## src/rtl/lcd_fb_arbiter_pkg.sv

```systemverilog
// Shared constants and types for the LCD framebuffer arbiter.
package lcd_pkg;
  localparam int H_ACT   = 800;
  localparam int V_ACT   = 480;
  localparam int FB_SIZE = H_ACT * V_ACT;
  localparam int ADDR_W  = 19;
  localparam int DATA_W  = 16;

  typedef logic [DATA_W-1:0] pixel_t;

  typedef enum logic {
    WAIT_SYNC = 1'b0,
    ACTIVE    = 1'b1
  } arb_state_t;
endpackage

```

## src/rtl/lcd_fb_arbiter_if.sv

```systemverilog
// Sync-generator, writer, RAM and panel signals seen by the framebuffer arbiter.
interface lcd_fb_arbiter_if #(
  parameter int ADDR_W = 19,
  parameter int DATA_W = 16
);
  logic              pix_tick;
  logic              den;
  logic              frame_st;
  logic              wr_req;
  logic [ADDR_W-1:0] wr_addr;
  logic [DATA_W-1:0] wr_data;
  logic              wr_ack;
  logic              wr_err;
  logic [ADDR_W-1:0] mem_addr;
  logic [DATA_W-1:0] mem_wdata;
  logic              mem_we;
  logic [DATA_W-1:0] mem_rdata;
  logic [DATA_W-1:0] pix_data;
  logic              pix_valid;
  logic              in_frame;
  logic              ovf_err;

  modport slave (
    input  pix_tick, den, frame_st, wr_req, wr_addr, wr_data, mem_rdata,
    output wr_ack, wr_err, mem_addr, mem_wdata, mem_we, pix_data, pix_valid,
           in_frame, ovf_err
  );

  modport master (
    output pix_tick, den, frame_st, wr_req, wr_addr, wr_data, mem_rdata,
    input  wr_ack, wr_err, mem_addr, mem_wdata, mem_we, pix_data, pix_valid,
           in_frame, ovf_err
  );
endinterface

```

## src/rtl/lcd_fb_arbiter_scan.sv

```systemverilog
// Scan-out address counter: reload on frame start, wrap at the last pixel,
// sticky overflow on any read after a wrap within the same frame.
module lcd_scan_addr #(
  parameter int          ADDR_W  = 19,
  parameter int unsigned FB_SIZE = 384000
) (
  input  logic              clk,
  input  logic              rst,
  input  logic              load,
  input  logic              inc,
  output logic [ADDR_W-1:0] addr,
  output logic              ovf
);
  logic wrapped;
  logic last;

  assign last = (addr == ADDR_W'(FB_SIZE - 1));

  always_ff @(posedge clk or posedge rst) begin
    if (rst) begin
      addr    <= '0;
      wrapped <= 1'b0;
      ovf     <= 1'b0;
    end else begin
      if (inc && wrapped) ovf <= 1'b1;
      // frame start beats the increment
      if (load) begin
        addr    <= '0;
        wrapped <= 1'b0;
      end else if (inc) begin
        addr <= last ? '0 : addr + ADDR_W'(1);
        if (last) wrapped <= 1'b1;
      end
    end
  end
endmodule

```

## src/rtl/lcd_fb_arbiter.sv

```systemverilog
// Single-port framebuffer arbiter: scan-out reads win, writer fills free cycles,
// read data is delivered to the panel with a fixed 2-cycle latency.
module lcd_fb_arbiter
  import lcd_pkg::*;
#(
  parameter int H_ACT    = lcd_pkg::H_ACT,
  parameter int V_ACT    = lcd_pkg::V_ACT,
  parameter int ADDR_W   = lcd_pkg::ADDR_W,
  parameter int DATA_W   = lcd_pkg::DATA_W,
  parameter bit BLANK_WR = 1'b0
) (
  input logic              clk,
  input logic              rst,
  lcd_fb_arbiter_if.slave  bus
);
  localparam int unsigned FB     = H_ACT * V_ACT;
  localparam int          STAGES = 2;

  arb_state_t        state, state_nxt;
  logic              scan_rd, blank_ok, grant, addr_bad, ovf;
  logic [ADDR_W-1:0] scan_addr, addr_q, mem_addr_c;
  logic [DATA_W-1:0] wdata_q, mem_wdata_c, pix_q;
  logic              mem_we_c;
  logic [STAGES:1]   vld_pipe;

  assign scan_rd  = (state == ACTIVE) && bus.pix_tick && bus.den;
  assign blank_ok = !BLANK_WR || (state != ACTIVE) || !bus.den;
  // grant is masked by rst so a pending request is never acked during reset
  assign grant    = !rst && bus.wr_req && !scan_rd && blank_ok;
  assign addr_bad = 32'(bus.wr_addr) >= FB;

  lcd_scan_addr #(.ADDR_W(ADDR_W), .FB_SIZE(FB)) u_scan (
    .clk  (clk),
    .rst  (rst),
    .load (bus.frame_st),
    .inc  (scan_rd),
    .addr (scan_addr),
    .ovf  (ovf)
  );

  always_comb begin
    state_nxt   = state;
    mem_addr_c  = addr_q;
    mem_wdata_c = wdata_q;
    mem_we_c    = 1'b0;
    if (state == WAIT_SYNC && bus.frame_st) state_nxt = ACTIVE;
    if (scan_rd) begin
      mem_addr_c = scan_addr;
    end else if (grant) begin
      mem_addr_c  = bus.wr_addr;
      mem_wdata_c = bus.wr_data;
      mem_we_c    = !addr_bad;
    end
  end

  always_ff @(posedge clk or posedge rst) begin
    if (rst) begin
      state    <= WAIT_SYNC;
      addr_q   <= '0;
      wdata_q  <= '0;
      vld_pipe <= '0;
      pix_q    <= '0;
    end else begin
      state    <= state_nxt;
      addr_q   <= mem_addr_c;
      wdata_q  <= mem_wdata_c;
      vld_pipe <= {vld_pipe[STAGES-1:1], scan_rd};
      // RAM data is valid the cycle after the address
      if (vld_pipe[STAGES-1]) pix_q <= bus.mem_rdata;
    end
  end

  assign bus.mem_addr  = mem_addr_c;
  assign bus.mem_wdata = mem_wdata_c;
  assign bus.mem_we    = mem_we_c;
  assign bus.wr_ack    = grant;
  assign bus.wr_err    = grant && addr_bad;
  assign bus.pix_data  = pix_q;
  assign bus.pix_valid = vld_pipe[STAGES];
  assign bus.in_frame  = (state == ACTIVE);
  assign bus.ovf_err   = ovf;
endmodule

```

## src/flat_wrapper.sv

```systemverilog
// flat-port wrapper written by rule: the top's interface ports become plain ports
module lcd_fb_arbiter_flat import lcd_pkg::*;
#(
  parameter int H_ACT    = lcd_pkg::H_ACT,
  parameter int V_ACT    = lcd_pkg::V_ACT,
  parameter int ADDR_W   = lcd_pkg::ADDR_W,
  parameter int DATA_W   = lcd_pkg::DATA_W,
  parameter bit BLANK_WR = 1'b0
)
  (clk, rst, bus_pix_tick, bus_den, bus_frame_st, bus_wr_req, bus_wr_addr, bus_wr_data, bus_mem_rdata, bus_wr_ack, bus_wr_err, bus_mem_addr, bus_mem_wdata, bus_mem_we, bus_pix_data, bus_pix_valid, bus_in_frame, bus_ovf_err);
  lcd_fb_arbiter_if #(.ADDR_W(ADDR_W), .DATA_W(DATA_W)) bus_i ();
  input logic clk;
  input logic rst;
  input wire logic [$bits(bus_i.pix_tick)-1:0] bus_pix_tick;
  input wire logic [$bits(bus_i.den)-1:0] bus_den;
  input wire logic [$bits(bus_i.frame_st)-1:0] bus_frame_st;
  input wire logic [$bits(bus_i.wr_req)-1:0] bus_wr_req;
  input wire logic [$bits(bus_i.wr_addr)-1:0] bus_wr_addr;
  input wire logic [$bits(bus_i.wr_data)-1:0] bus_wr_data;
  input wire logic [$bits(bus_i.mem_rdata)-1:0] bus_mem_rdata;
  output wire logic [$bits(bus_i.wr_ack)-1:0] bus_wr_ack;
  output wire logic [$bits(bus_i.wr_err)-1:0] bus_wr_err;
  output wire logic [$bits(bus_i.mem_addr)-1:0] bus_mem_addr;
  output wire logic [$bits(bus_i.mem_wdata)-1:0] bus_mem_wdata;
  output wire logic [$bits(bus_i.mem_we)-1:0] bus_mem_we;
  output wire logic [$bits(bus_i.pix_data)-1:0] bus_pix_data;
  output wire logic [$bits(bus_i.pix_valid)-1:0] bus_pix_valid;
  output wire logic [$bits(bus_i.in_frame)-1:0] bus_in_frame;
  output wire logic [$bits(bus_i.ovf_err)-1:0] bus_ovf_err;
  assign bus_i.pix_tick = bus_pix_tick;
  assign bus_i.den = bus_den;
  assign bus_i.frame_st = bus_frame_st;
  assign bus_i.wr_req = bus_wr_req;
  assign bus_i.wr_addr = bus_wr_addr;
  assign bus_i.wr_data = bus_wr_data;
  assign bus_i.mem_rdata = bus_mem_rdata;
  assign bus_wr_ack = bus_i.wr_ack;
  assign bus_wr_err = bus_i.wr_err;
  assign bus_mem_addr = bus_i.mem_addr;
  assign bus_mem_wdata = bus_i.mem_wdata;
  assign bus_mem_we = bus_i.mem_we;
  assign bus_pix_data = bus_i.pix_data;
  assign bus_pix_valid = bus_i.pix_valid;
  assign bus_in_frame = bus_i.in_frame;
  assign bus_ovf_err = bus_i.ovf_err;
  lcd_fb_arbiter #(.H_ACT(H_ACT), .V_ACT(V_ACT), .ADDR_W(ADDR_W), .DATA_W(DATA_W), .BLANK_WR(BLANK_WR)) u_core (.clk(clk), .rst(rst), .bus(bus_i));
endmodule
```

## config.mk

```make
export PLATFORM = asap7
export DESIGN_NAME = lcd_fb_arbiter_flat
export DESIGN_NICKNAME = d
export VERILOG_FILES = /design/src/rtl/lcd_fb_arbiter_pkg.sv /design/src/rtl/lcd_fb_arbiter_if.sv /design/src/rtl/lcd_fb_arbiter_scan.sv /design/src/rtl/lcd_fb_arbiter.sv /design/src/flat_wrapper.sv
export SDC_FILE = /design/constraint.sdc
export NUM_CORES = 1
export LEC_CHECK = 0
export BUFFER_PORTS_ARGS = -buffer_cell BUFx2_ASAP7_75t_R
export CORE_ASPECT_RATIO = 0.5
export CORE_MARGIN = 2.5
export CORE_UTILIZATION = 43
export CORNER = WC
export CTS_CLUSTER_DIAMETER = 5
export DETAILED_ROUTE_END_ITERATION = 10
export MAX_ROUTING_LAYER = M5
export PLACE_DENSITY = 0.69
export SLEW_MARGIN = 30
export SYNTH_ARGS = -nofsm -noshare
export SYNTH_HDL_FRONTEND = slang
export SYNTH_SLANG_ARGS = --single-unit
```

## constraint.sdc

```tcl
# times in ps, capacitances in fF
create_clock -name clk -period 997 [get_ports clk]
set_input_delay 99.7 -clock clk [delete_from_list [all_inputs] [get_ports clk]]
set_output_delay 99.7 -clock clk [all_outputs]
set_load 1 [all_outputs]
```

== After elaboration in Yosys (flattened, before gate mapping) ==
Index checks and enable logic that the tools add are counted.
Storage, ports and cells
  flip-flop bits (word level): 75
  input port bits: 57
  output and inout bits: 57
  logic and storage cells: 37
Operators by class
  $add $sub $neg: 1
  order comparisons: 1
  equal/unequal tests: 1
  multiplexer cells: 12
  bitwise gates (word level): 1
  reduce and logical (&&, ||, !) cells: 13
Operators with widths (number)
  $mux W19: 5
  $mux W16: 2
  $add A19 B1 Y19 const B: 1
  $eq A19 B19 Y1 const B: 1
  $ge A19 B19 Y1 const B: 1
  $logic_and A1 B1 Y1: 7
  $mux W1: 5
  $reduce_bool A2 Y1: 2
  $logic_not A1 Y1: 3
  $reduce_and A2 Y1: 1
  $not A1 Y1: 1

== Depth between registers and ports, before layout ==
Gate-level depths: netlist of run 1.
  depth after elaboration: 6
  gate-level depth with buffers: 7
  mapped depth without buffers: 5

== Hierarchy ==
Synthesis of run 1 repeated with hierarchy kept, for this count alone.
Second synthesis, totals
  cell total of the unflattened synthesis: 386
  area, all modules: 55.244 µm²
By module, submodules not included
  lcd_fb_arbiter: times used 1, cells each 261, area each 37.879 µm², sequential area each 20.470 µm²
  lcd_scan_addr: times used 1, cells each 125, area each 17.365 µm², sequential area each 7.961 µm²

== Least setup slack after synthesis of run 1 ==
OpenSTA, ideal clock, no wires.
  path kind: input-to-output
  start point: input rst
  end point: output bus_mem_addr[13]
  data arrival time: 467.4 ps
  data required time: 897.3 ps
  setup slack: 429.9 ps
  stages on the path: 5
  buffers on the path: 1
  cell sequence: INVx1 BUFx2 AO21x1 OA211x2 AOI21x1
On the way
  longest elaborated chain between the ends: 5
RTL lines
  start, declared: line flat_wrapper.sv:13  | input logic rst;
  $logic_not A1 Y1: line lcd_fb_arbiter.sv:29  | assign grant = !rst && bus.wr_req && !scan_rd && blank_ok;
  $logic_and A1 B1 Y1 (2 in a row): line lcd_fb_arbiter.sv:29
  $mux W19: line lcd_fb_arbiter.sv:49  | end else if (grant) begin
  $mux W19: line lcd_fb_arbiter.sv:47  | if (scan_rd) begin
  end, declared: line flat_wrapper.sv:23  | output wire logic [$bits(bus_i.mem_addr)-1:0] bus_mem_addr;
No other way between the ends.

== Worst setup path after layout of run 1 ==
  start point: register u_core.state (netlist: u_core.bus.in_frame)
  end point: output bus_mem_addr[6]
On the way
  longest elaborated chain between the ends: 6
RTL lines
  start, declared: line lcd_fb_arbiter.sv:19  | arb_state_t state, state_nxt;
  start signal, assigned: line lcd_fb_arbiter.sv:64  | state <= state_nxt;
  $logic_and A1 B1 Y1 * (2 in a row): line lcd_fb_arbiter.sv:26  | assign scan_rd = (state == ACTIVE) && bus.pix_tick && bus.den;
  $logic_not A1 Y1: line lcd_fb_arbiter.sv:29
  $logic_and A1 B1 Y1: line lcd_fb_arbiter.sv:29
  $mux W19: line lcd_fb_arbiter.sv:49
  $mux W19 *: line lcd_fb_arbiter.sv:47
Mark *: on every way between the ends. The rest lies on a longest branch, timed or not.

==> out/metrics.cfg, run 1 <==
[drt]
ant_nets = 0
wl_per_cell_um = 2.22
drt_iter0_drc = 137
drcViolationCount = 0
drt_wl_total_mm = 1.43
vias_per_cell = 6.84
firstDrtPassIters = 3
route.vias.total = 4395

[yosys]
synthesis.area_um2 = 57.7
syn_area_per_cell_um2 = 0.145
yosysSeqAreaShare_pct = 49.3
yosys_warnings = 1
synth_seq_cells = 75
synthCells = 399
synth_ff_type = DFFASRHQNx1
async_reset_ff_share_pct = 100
yosysUniqueCellTypes = 30

[floorplanning]
core_area_um2 = 128
rows = 29
die_h_um = 13.2
num_io_pins = 114
die_area_um2 = 282
start_util_pct = 45.2
die_w_um = 21.4

[timing]
fin_crit_ps = 648
rsz0062_at_grt = no
slew_violations = 0
max_freq_mhz = 1540
slew_headroom_pct = 39.6
clock_skew_ps = 6.00
final.setup.tns_ps = 0
worst_pin_slew_ps = 193
timing.final.ws_setup_ps = 349
final-setup-viol-count = 0
hold_viol = 0
min_period_over_period_pct = 65.0
holdWs_ps = 16.1

[clock_tree]
clockRootBuffer = BUFx4
htreeDepth = 3
cts_buffer_depth = 2
cts_tree = done
clk_latency_ps = 93
clkTransAtPathRegs_ps = 37
postCtsSetupBuffers = 0
cts_num_sinks = 75
post_cts_resized = 0
postCtsHoldBufs = 0
cts_made_buffers = 9

[global_routing]
overflow = 0
grt_pass1_vias = 3896
grt_pass1_wl_mm = 2.17
grt_max_degree = 66
grt.total_usage_pct = 7.78

[layout]
syn_to_final_growth_pct = 25.6
fin_nets = 638
layout_common_cells = 116 x BUFx2, 75 x DFFASRHQNx1, 75 x TIEHIx1, 54 x AO21x1, 53 x INVx1
antenna_cells = 0
drive_above_1_share_pct = 37.1
stdcell_area_um2 = 72.5
final_common_cell = BUFx2

[pwr]
p_leak_uw = 0.674
p_sw_uw = 45.1
powerDensity_nw_per_um2 = 2030
p_total_uw = 147
switching_share_pct = 30.7
clkPwrFrac_pct = 30.7
ir_drop_mv = 0.886
power_frac_seq_pct = 42.6
internal-power_uw = 101
pwr-share-comb_pct = 26.6

[run]
maxCapViolations = 0

[critical_path]
critPathCaptureType = output pin
worstSetupEndpoint = bus_mem_addr[6]
required_ps = 897
critPathTopFamily = buffers and inverters
startpoint_type = flop
slowest_stage = DFFASRHQNx1
path_buf_inv = 3
startpoint = u_core.bus.in_frame
critPathArrivalTime_ps = 548
worstReg2RegStart = u_core.bus.in_frame
path_cells = INVx2 > NAND2x1 > BUFx2 > OA211x2 > AOI21x1 > BUFx2
r2r-end = u_core.u_scan.addr[12]
r2r_slack_ps = 534
slowest_delay_ps = 137
cp.depth = 6
critPathKind = reg -> out
crit_top_cell = BUFx2
cp_max_fo = 27
r2r_cells = 5

[placed_design]
placed_area_um2 = 69.3
dpl_worst_slack_ps = 358
dp_hpwl_mm = 1.08
gp_congestion = 0.597
port_buffers = 113

[outcome]
status = completed

[worst_hold_path]
hp-class = in -> async

==> worst min-delay path by stage <==
stage | startpoint | endpoint | slack (ps)
floorplan | u_core.u_scan.ovf | u_core.u_scan.ovf | 79
global route | rst | u_core.addr_q[8] | 9
finish | rst | u_core.addr_q[8] | 16
CTS | bus_mem_rdata[14] | u_core.bus.pix_data[14] | 29
global placement | u_core.u_scan.ovf | u_core.u_scan.ovf | 82
detailed placement | u_core.u_scan.ovf | u_core.u_scan.ovf | 83
==> sequential cells by signal, summed over array words and instances, names as in the netlist <==
signal                 cells
u_core.u_scan.addr        19
u_core.wdata_q            16
u_core.vld_pipe            2
u_core.bus.in_frame        1
u_core.u_scan.ovf          1
u_core.addr_q             19
u_core.u_scan.wrapped      1
u_core.bus.pix_data       16
==> cell type report <==
class,instances,area (um2)
Tap cell,58,1.69
Tie cell,75,3.28
Timing Repair Buffer,127,10.5
Fill cell,719,55.2
Inverter,56,2.52
Sequential cell,75,28.4
Multi-Input combinational cell,237,24.5
Clock buffer,12,1.40
Clock inverter,3,0.248
==> worst reg2reg max path, delay by kind of cell, from the launching register on <==
| family | cells | stage delay [ps] |
|---|---|---|
| simple gates | 2 | 84 |
| flops | 1 | 133 |
| compound gates | 1 | 80 |
| buf+inv | 2 | 140 |
==> synthesized netlist by cell type, drive strengths merged, types with 5 or more instances <==
cell type  number  area, um2
AND4            5      0.510
OA211          23       2.68
INV            56       2.46
NAND2           5      0.437
OA21            5      0.510
OR2             9      0.787
AO21           54       4.72
BUF            30       2.33
NOR2           28       2.45
OR3            12       1.06
AND3           15       1.33
DFFASRHQN      75       28.4
OR4            11       1.12
AOI21          20       2.33
AND2           22       1.92
==> per-stage QoR <==
stage               cells  util [%]
detailed placement    620      54.3
global placement      616      53.8
floorplan             473         -
global route          643      56.8
finish                643      56.8
CTS                   635      55.5
==> layer usage <==
layer | wire, um | track usage, % | share of wire [%]
M2 | 501 | 12.7 | 35
M3 | 669 | 11.3 | 47
M4 | 153 | 2.59 | 11
M5 | 104 | 2.71 | 7.3
M6 | 0 | - | 0
M7 | 0 | - | 0
==> cells by family (layout without fill, tap and decap cells) <==
family,after synthesis,count (layout),share of synthesized area [%]
buf+inv,86,198,8.31
flops,75,75,49.3
other cells,1,75,0.0758
xor+xnor,3,3,0.834
simple gates,115,115,18.5
compound gates,119,119,23.0
==> power by group through the flow <==
stage	combinational, uW	clock (uW)	sequential (uW)
floorplan	25.0	0	63.4
global placement	37.5	0	64.0
detailed placement	38.1	0	64.1
CTS	38.3	46.0	62.7
global route	41.7	48.4	63.0
finish	39.1	45.2	62.7
Power figures use the tool's default switching activity.
==> inputs of run 2 (changes only) <==
--- a/config.mk
+++ b/config.mk
@@ -13,7 +13,7 @@
 export CTS_CLUSTER_DIAMETER = 5
 export DETAILED_ROUTE_END_ITERATION = 10
 export MAX_ROUTING_LAYER = M5
-export PLACE_DENSITY = 0.69
+export PLACE_DENSITY = 0.71
 export SLEW_MARGIN = 30
 export SYNTH_ARGS = -nofsm -noshare
 export SYNTH_HDL_FRONTEND = slang
==> constraint.sdc (replaced) <==
# times in ps, capacitances in fF
create_clock -name clk -period 570 [get_ports clk]
set_input_delay 57 -clock clk [delete_from_list [all_inputs] [get_ports clk]]
set_output_delay 57 -clock clk [all_outputs]
set_load 1 [all_outputs]
==> out/metrics.cfg, run 2 (synthesis gave the netlist of run 1 again) <==
[timing]
slew_headroom_pct = 39.7  ; +0.13 points
final-setup-viol-count = 0  ; unchanged
fin_crit_ps = 552
rsz0062_at_grt = no
slew_violations = 0  ; unchanged
clock_skew_ps = 7.86  ; +1.87 ps
final.setup.tns_ps = 0  ; unchanged
worst_pin_slew_ps = 193  ; -0.410 ps
min_period_over_period_pct = 96.9
max_freq_mhz = 1810
hold_viol = 0  ; unchanged

[clock_tree]
clockRootBuffer = BUFx4
cts_buffer_depth = 2  ; unchanged
cts_num_sinks = 75  ; unchanged
clk_latency_ps = 93  ; about the same
htreeDepth = 3  ; unchanged
cts_tree = done
clkTransAtPathRegs_ps = 36  ; about the same
cts_made_buffers = 9  ; unchanged

[global_routing]
grt_max_degree = 82  ; +24%
grt_pass1_vias = 4168  ; +7.0%
grt.total_usage_pct = 8.02  ; +0.24 points
grt_pass1_wl_mm = 2.28  ; +5.0%
overflow = 0  ; unchanged

[critical_path]
startpoint_type = flop
critPathArrivalTime_ps = 495  ; -52 ps
r2r_cells = 4  ; -1
slowest_delay_ps = 96  ; -41 ps
cp_max_fo = 13  ; -52%
path_buf_inv = 4  ; +1
critPathTopFamily = buffers and inverters
r2r_slack_ps = 128  ; -405 ps
required_ps = 513  ; -384 ps
worstReg2RegStart = u_core.u_scan.addr[11]
path_cells = BUFx2 > OA211x2 > BUFx6f > BUFx6f > NOR2x1 > AO21x1 > BUFx2
r2r-end = u_core.u_scan.addr[17]
critPathKind = reg -> out
slowest_stage = DFFASRHQNx1
critPathCaptureType = output pin

[worst_hold_path]
hp-class = in -> reg
holdPathStages = 3
hp-start = bus_mem_rdata[10]
whs_endpoint = u_core.bus.pix_data[10]

[drt]
drt_wl_total_mm = 1.45  ; +1.5%
route.vias.total = 4509  ; +2.6%
ant_nets = 0  ; unchanged
drcViolationCount = 0  ; unchanged
wl_per_cell_um = 2.15  ; -3.0%
drt_iter0_drc = 148  ; +8.0%
firstDrtPassIters = 4  ; +1
vias_per_cell = 6.70  ; -2.0%

[floorplanning]
start_util_pct = 45.2  ; unchanged
num_io_pins = 114  ; unchanged
core_area_um2 = 128  ; unchanged
rows = 29  ; unchanged
die_area_um2 = 282  ; unchanged
die_h_um = 13.2  ; unchanged
die_w_um = 21.4  ; unchanged

[pwr]
p_sw_uw = 79.6  ; +76%
p_leak_uw = 0.678  ; +0.56%
switching_share_pct = 31.0  ; +0.29 points
powerDensity_nw_per_um2 = 3480  ; +72%
ir_drop_mv = 1.49  ; +68%
power_frac_seq_pct = 42.7  ; about the same
internal-power_uw = 176  ; +74%
clkPwrFrac_pct = 30.3  ; -0.4 points
pwr-share-comb_pct = 26.9  ; +0.3 points

[layout]
syn_to_final_growth_pct = 27.8
nFillCells = 656  ; -8.8%
reg_top3 = u_core.addr_q (19), u_core.u_scan.addr (19)
final_common_cell = BUFx2
layout_common_cells = 152 x BUFx2, 75 x DFFASRHQNx1, 75 x TIEHIx1, 54 x AO21x1, 53 x INVx1
antenna_cells = 0  ; unchanged
drive_above_1_share_pct = 40.2  ; +3.1 points
final_util_pct = 57.8  ; +0.99 points
fin_nets = 669  ; +4.9%

[placed_design]
gp_congestion = 0.613  ; +2.7%
dp_hpwl_mm = 1.10  ; +1.6%
port_buffers = 113  ; unchanged

[outcome]
status = completed

[run]
maxCapViolations = 0  ; unchanged

run 2: worst max path at each step:
stage | cells past startpoint | endpoint | start | slack (ps)
finish | 7 | bus_mem_wdata[10] | u_core.bus.in_frame | 18
CTS | 5 | bus_mem_wdata[5] | u_core.bus.in_frame | 9
detailed placement | 5 | bus_mem_wdata[5] | u_core.bus.in_frame | 114
global route | 7 | bus_mem_wdata[6] | u_core.bus.in_frame | 0.6
global placement | 5 | bus_mem_wdata[9] | u_core.bus.in_frame | 127
floorplan | 5 | bus_mem_addr[13] | rst | 88
run 2: cell type report:
type,instances,area [um2],share of cell area [%]
Clock inverter,3,0.262,0.356
Multi-Input combinational cell,237,24.5,33.1
Clock buffer,11,1.33,1.80
Tie cell,75,3.28,4.45
Timing Repair Buffer,158,11.8,16.0
Sequential cell,75,28.4,38.5
Inverter,56,2.52,3.42
Tap cell,58,1.69,2.29
run 2: power by group through the flow:
stage / sequential (uW) / combinational [uW] / clock (uW)
final: 110 / 69.1 / 77.8
after global routing: 110 / 73.9 / 83.4
after CTS: 110 / 69.8 / 79.5
after detailed placement: 112 / 66.3 / 0
after global placement: 112 / 65.4 / 0
after floorplan: 111 / 43.5 / 0
run 2: layer usage:
metal	up-vias	global-route usage, %	routed length, um
M1	1698	-	-
M2	2435	12.4	486
M5	0	2.74	101
M4	95	2.18	131
M3	281	12.7	729
M6	0	-	0
M7	-	-	0
run 2: tightest hold or removal path, cell delays in order:
cell	delay, ps
BUFx2	23
BUFx2	26
AO21x1	28
run 2: timing repair:
action,CTS,global route
setup buffers,0,0
gates resized for setup,0,1
setup endpoints to repair,0,1
hold buffers,34,0
hold endpoints to repair,44,0
run 2: through the flow:
step / worst slack, ps / cell area (um2) / total power [uW] / instances / hold WS, ps
global placement: 127 / 69.2 / 178 / 621 / 74.7
finish: 17.6 / 73.8 / 257 / 673 / 15.7
floorplan: 88.3 / 61.0 / 154 / 473 / 66.9
global route: 0.569 / 73.8 / 267 / 673 / 8.54
detailed placement: 114 / 69.4 / 179 / 623 / 74.6
CTS: 8.81 / 73.5 / 259 / 671 / 12.2
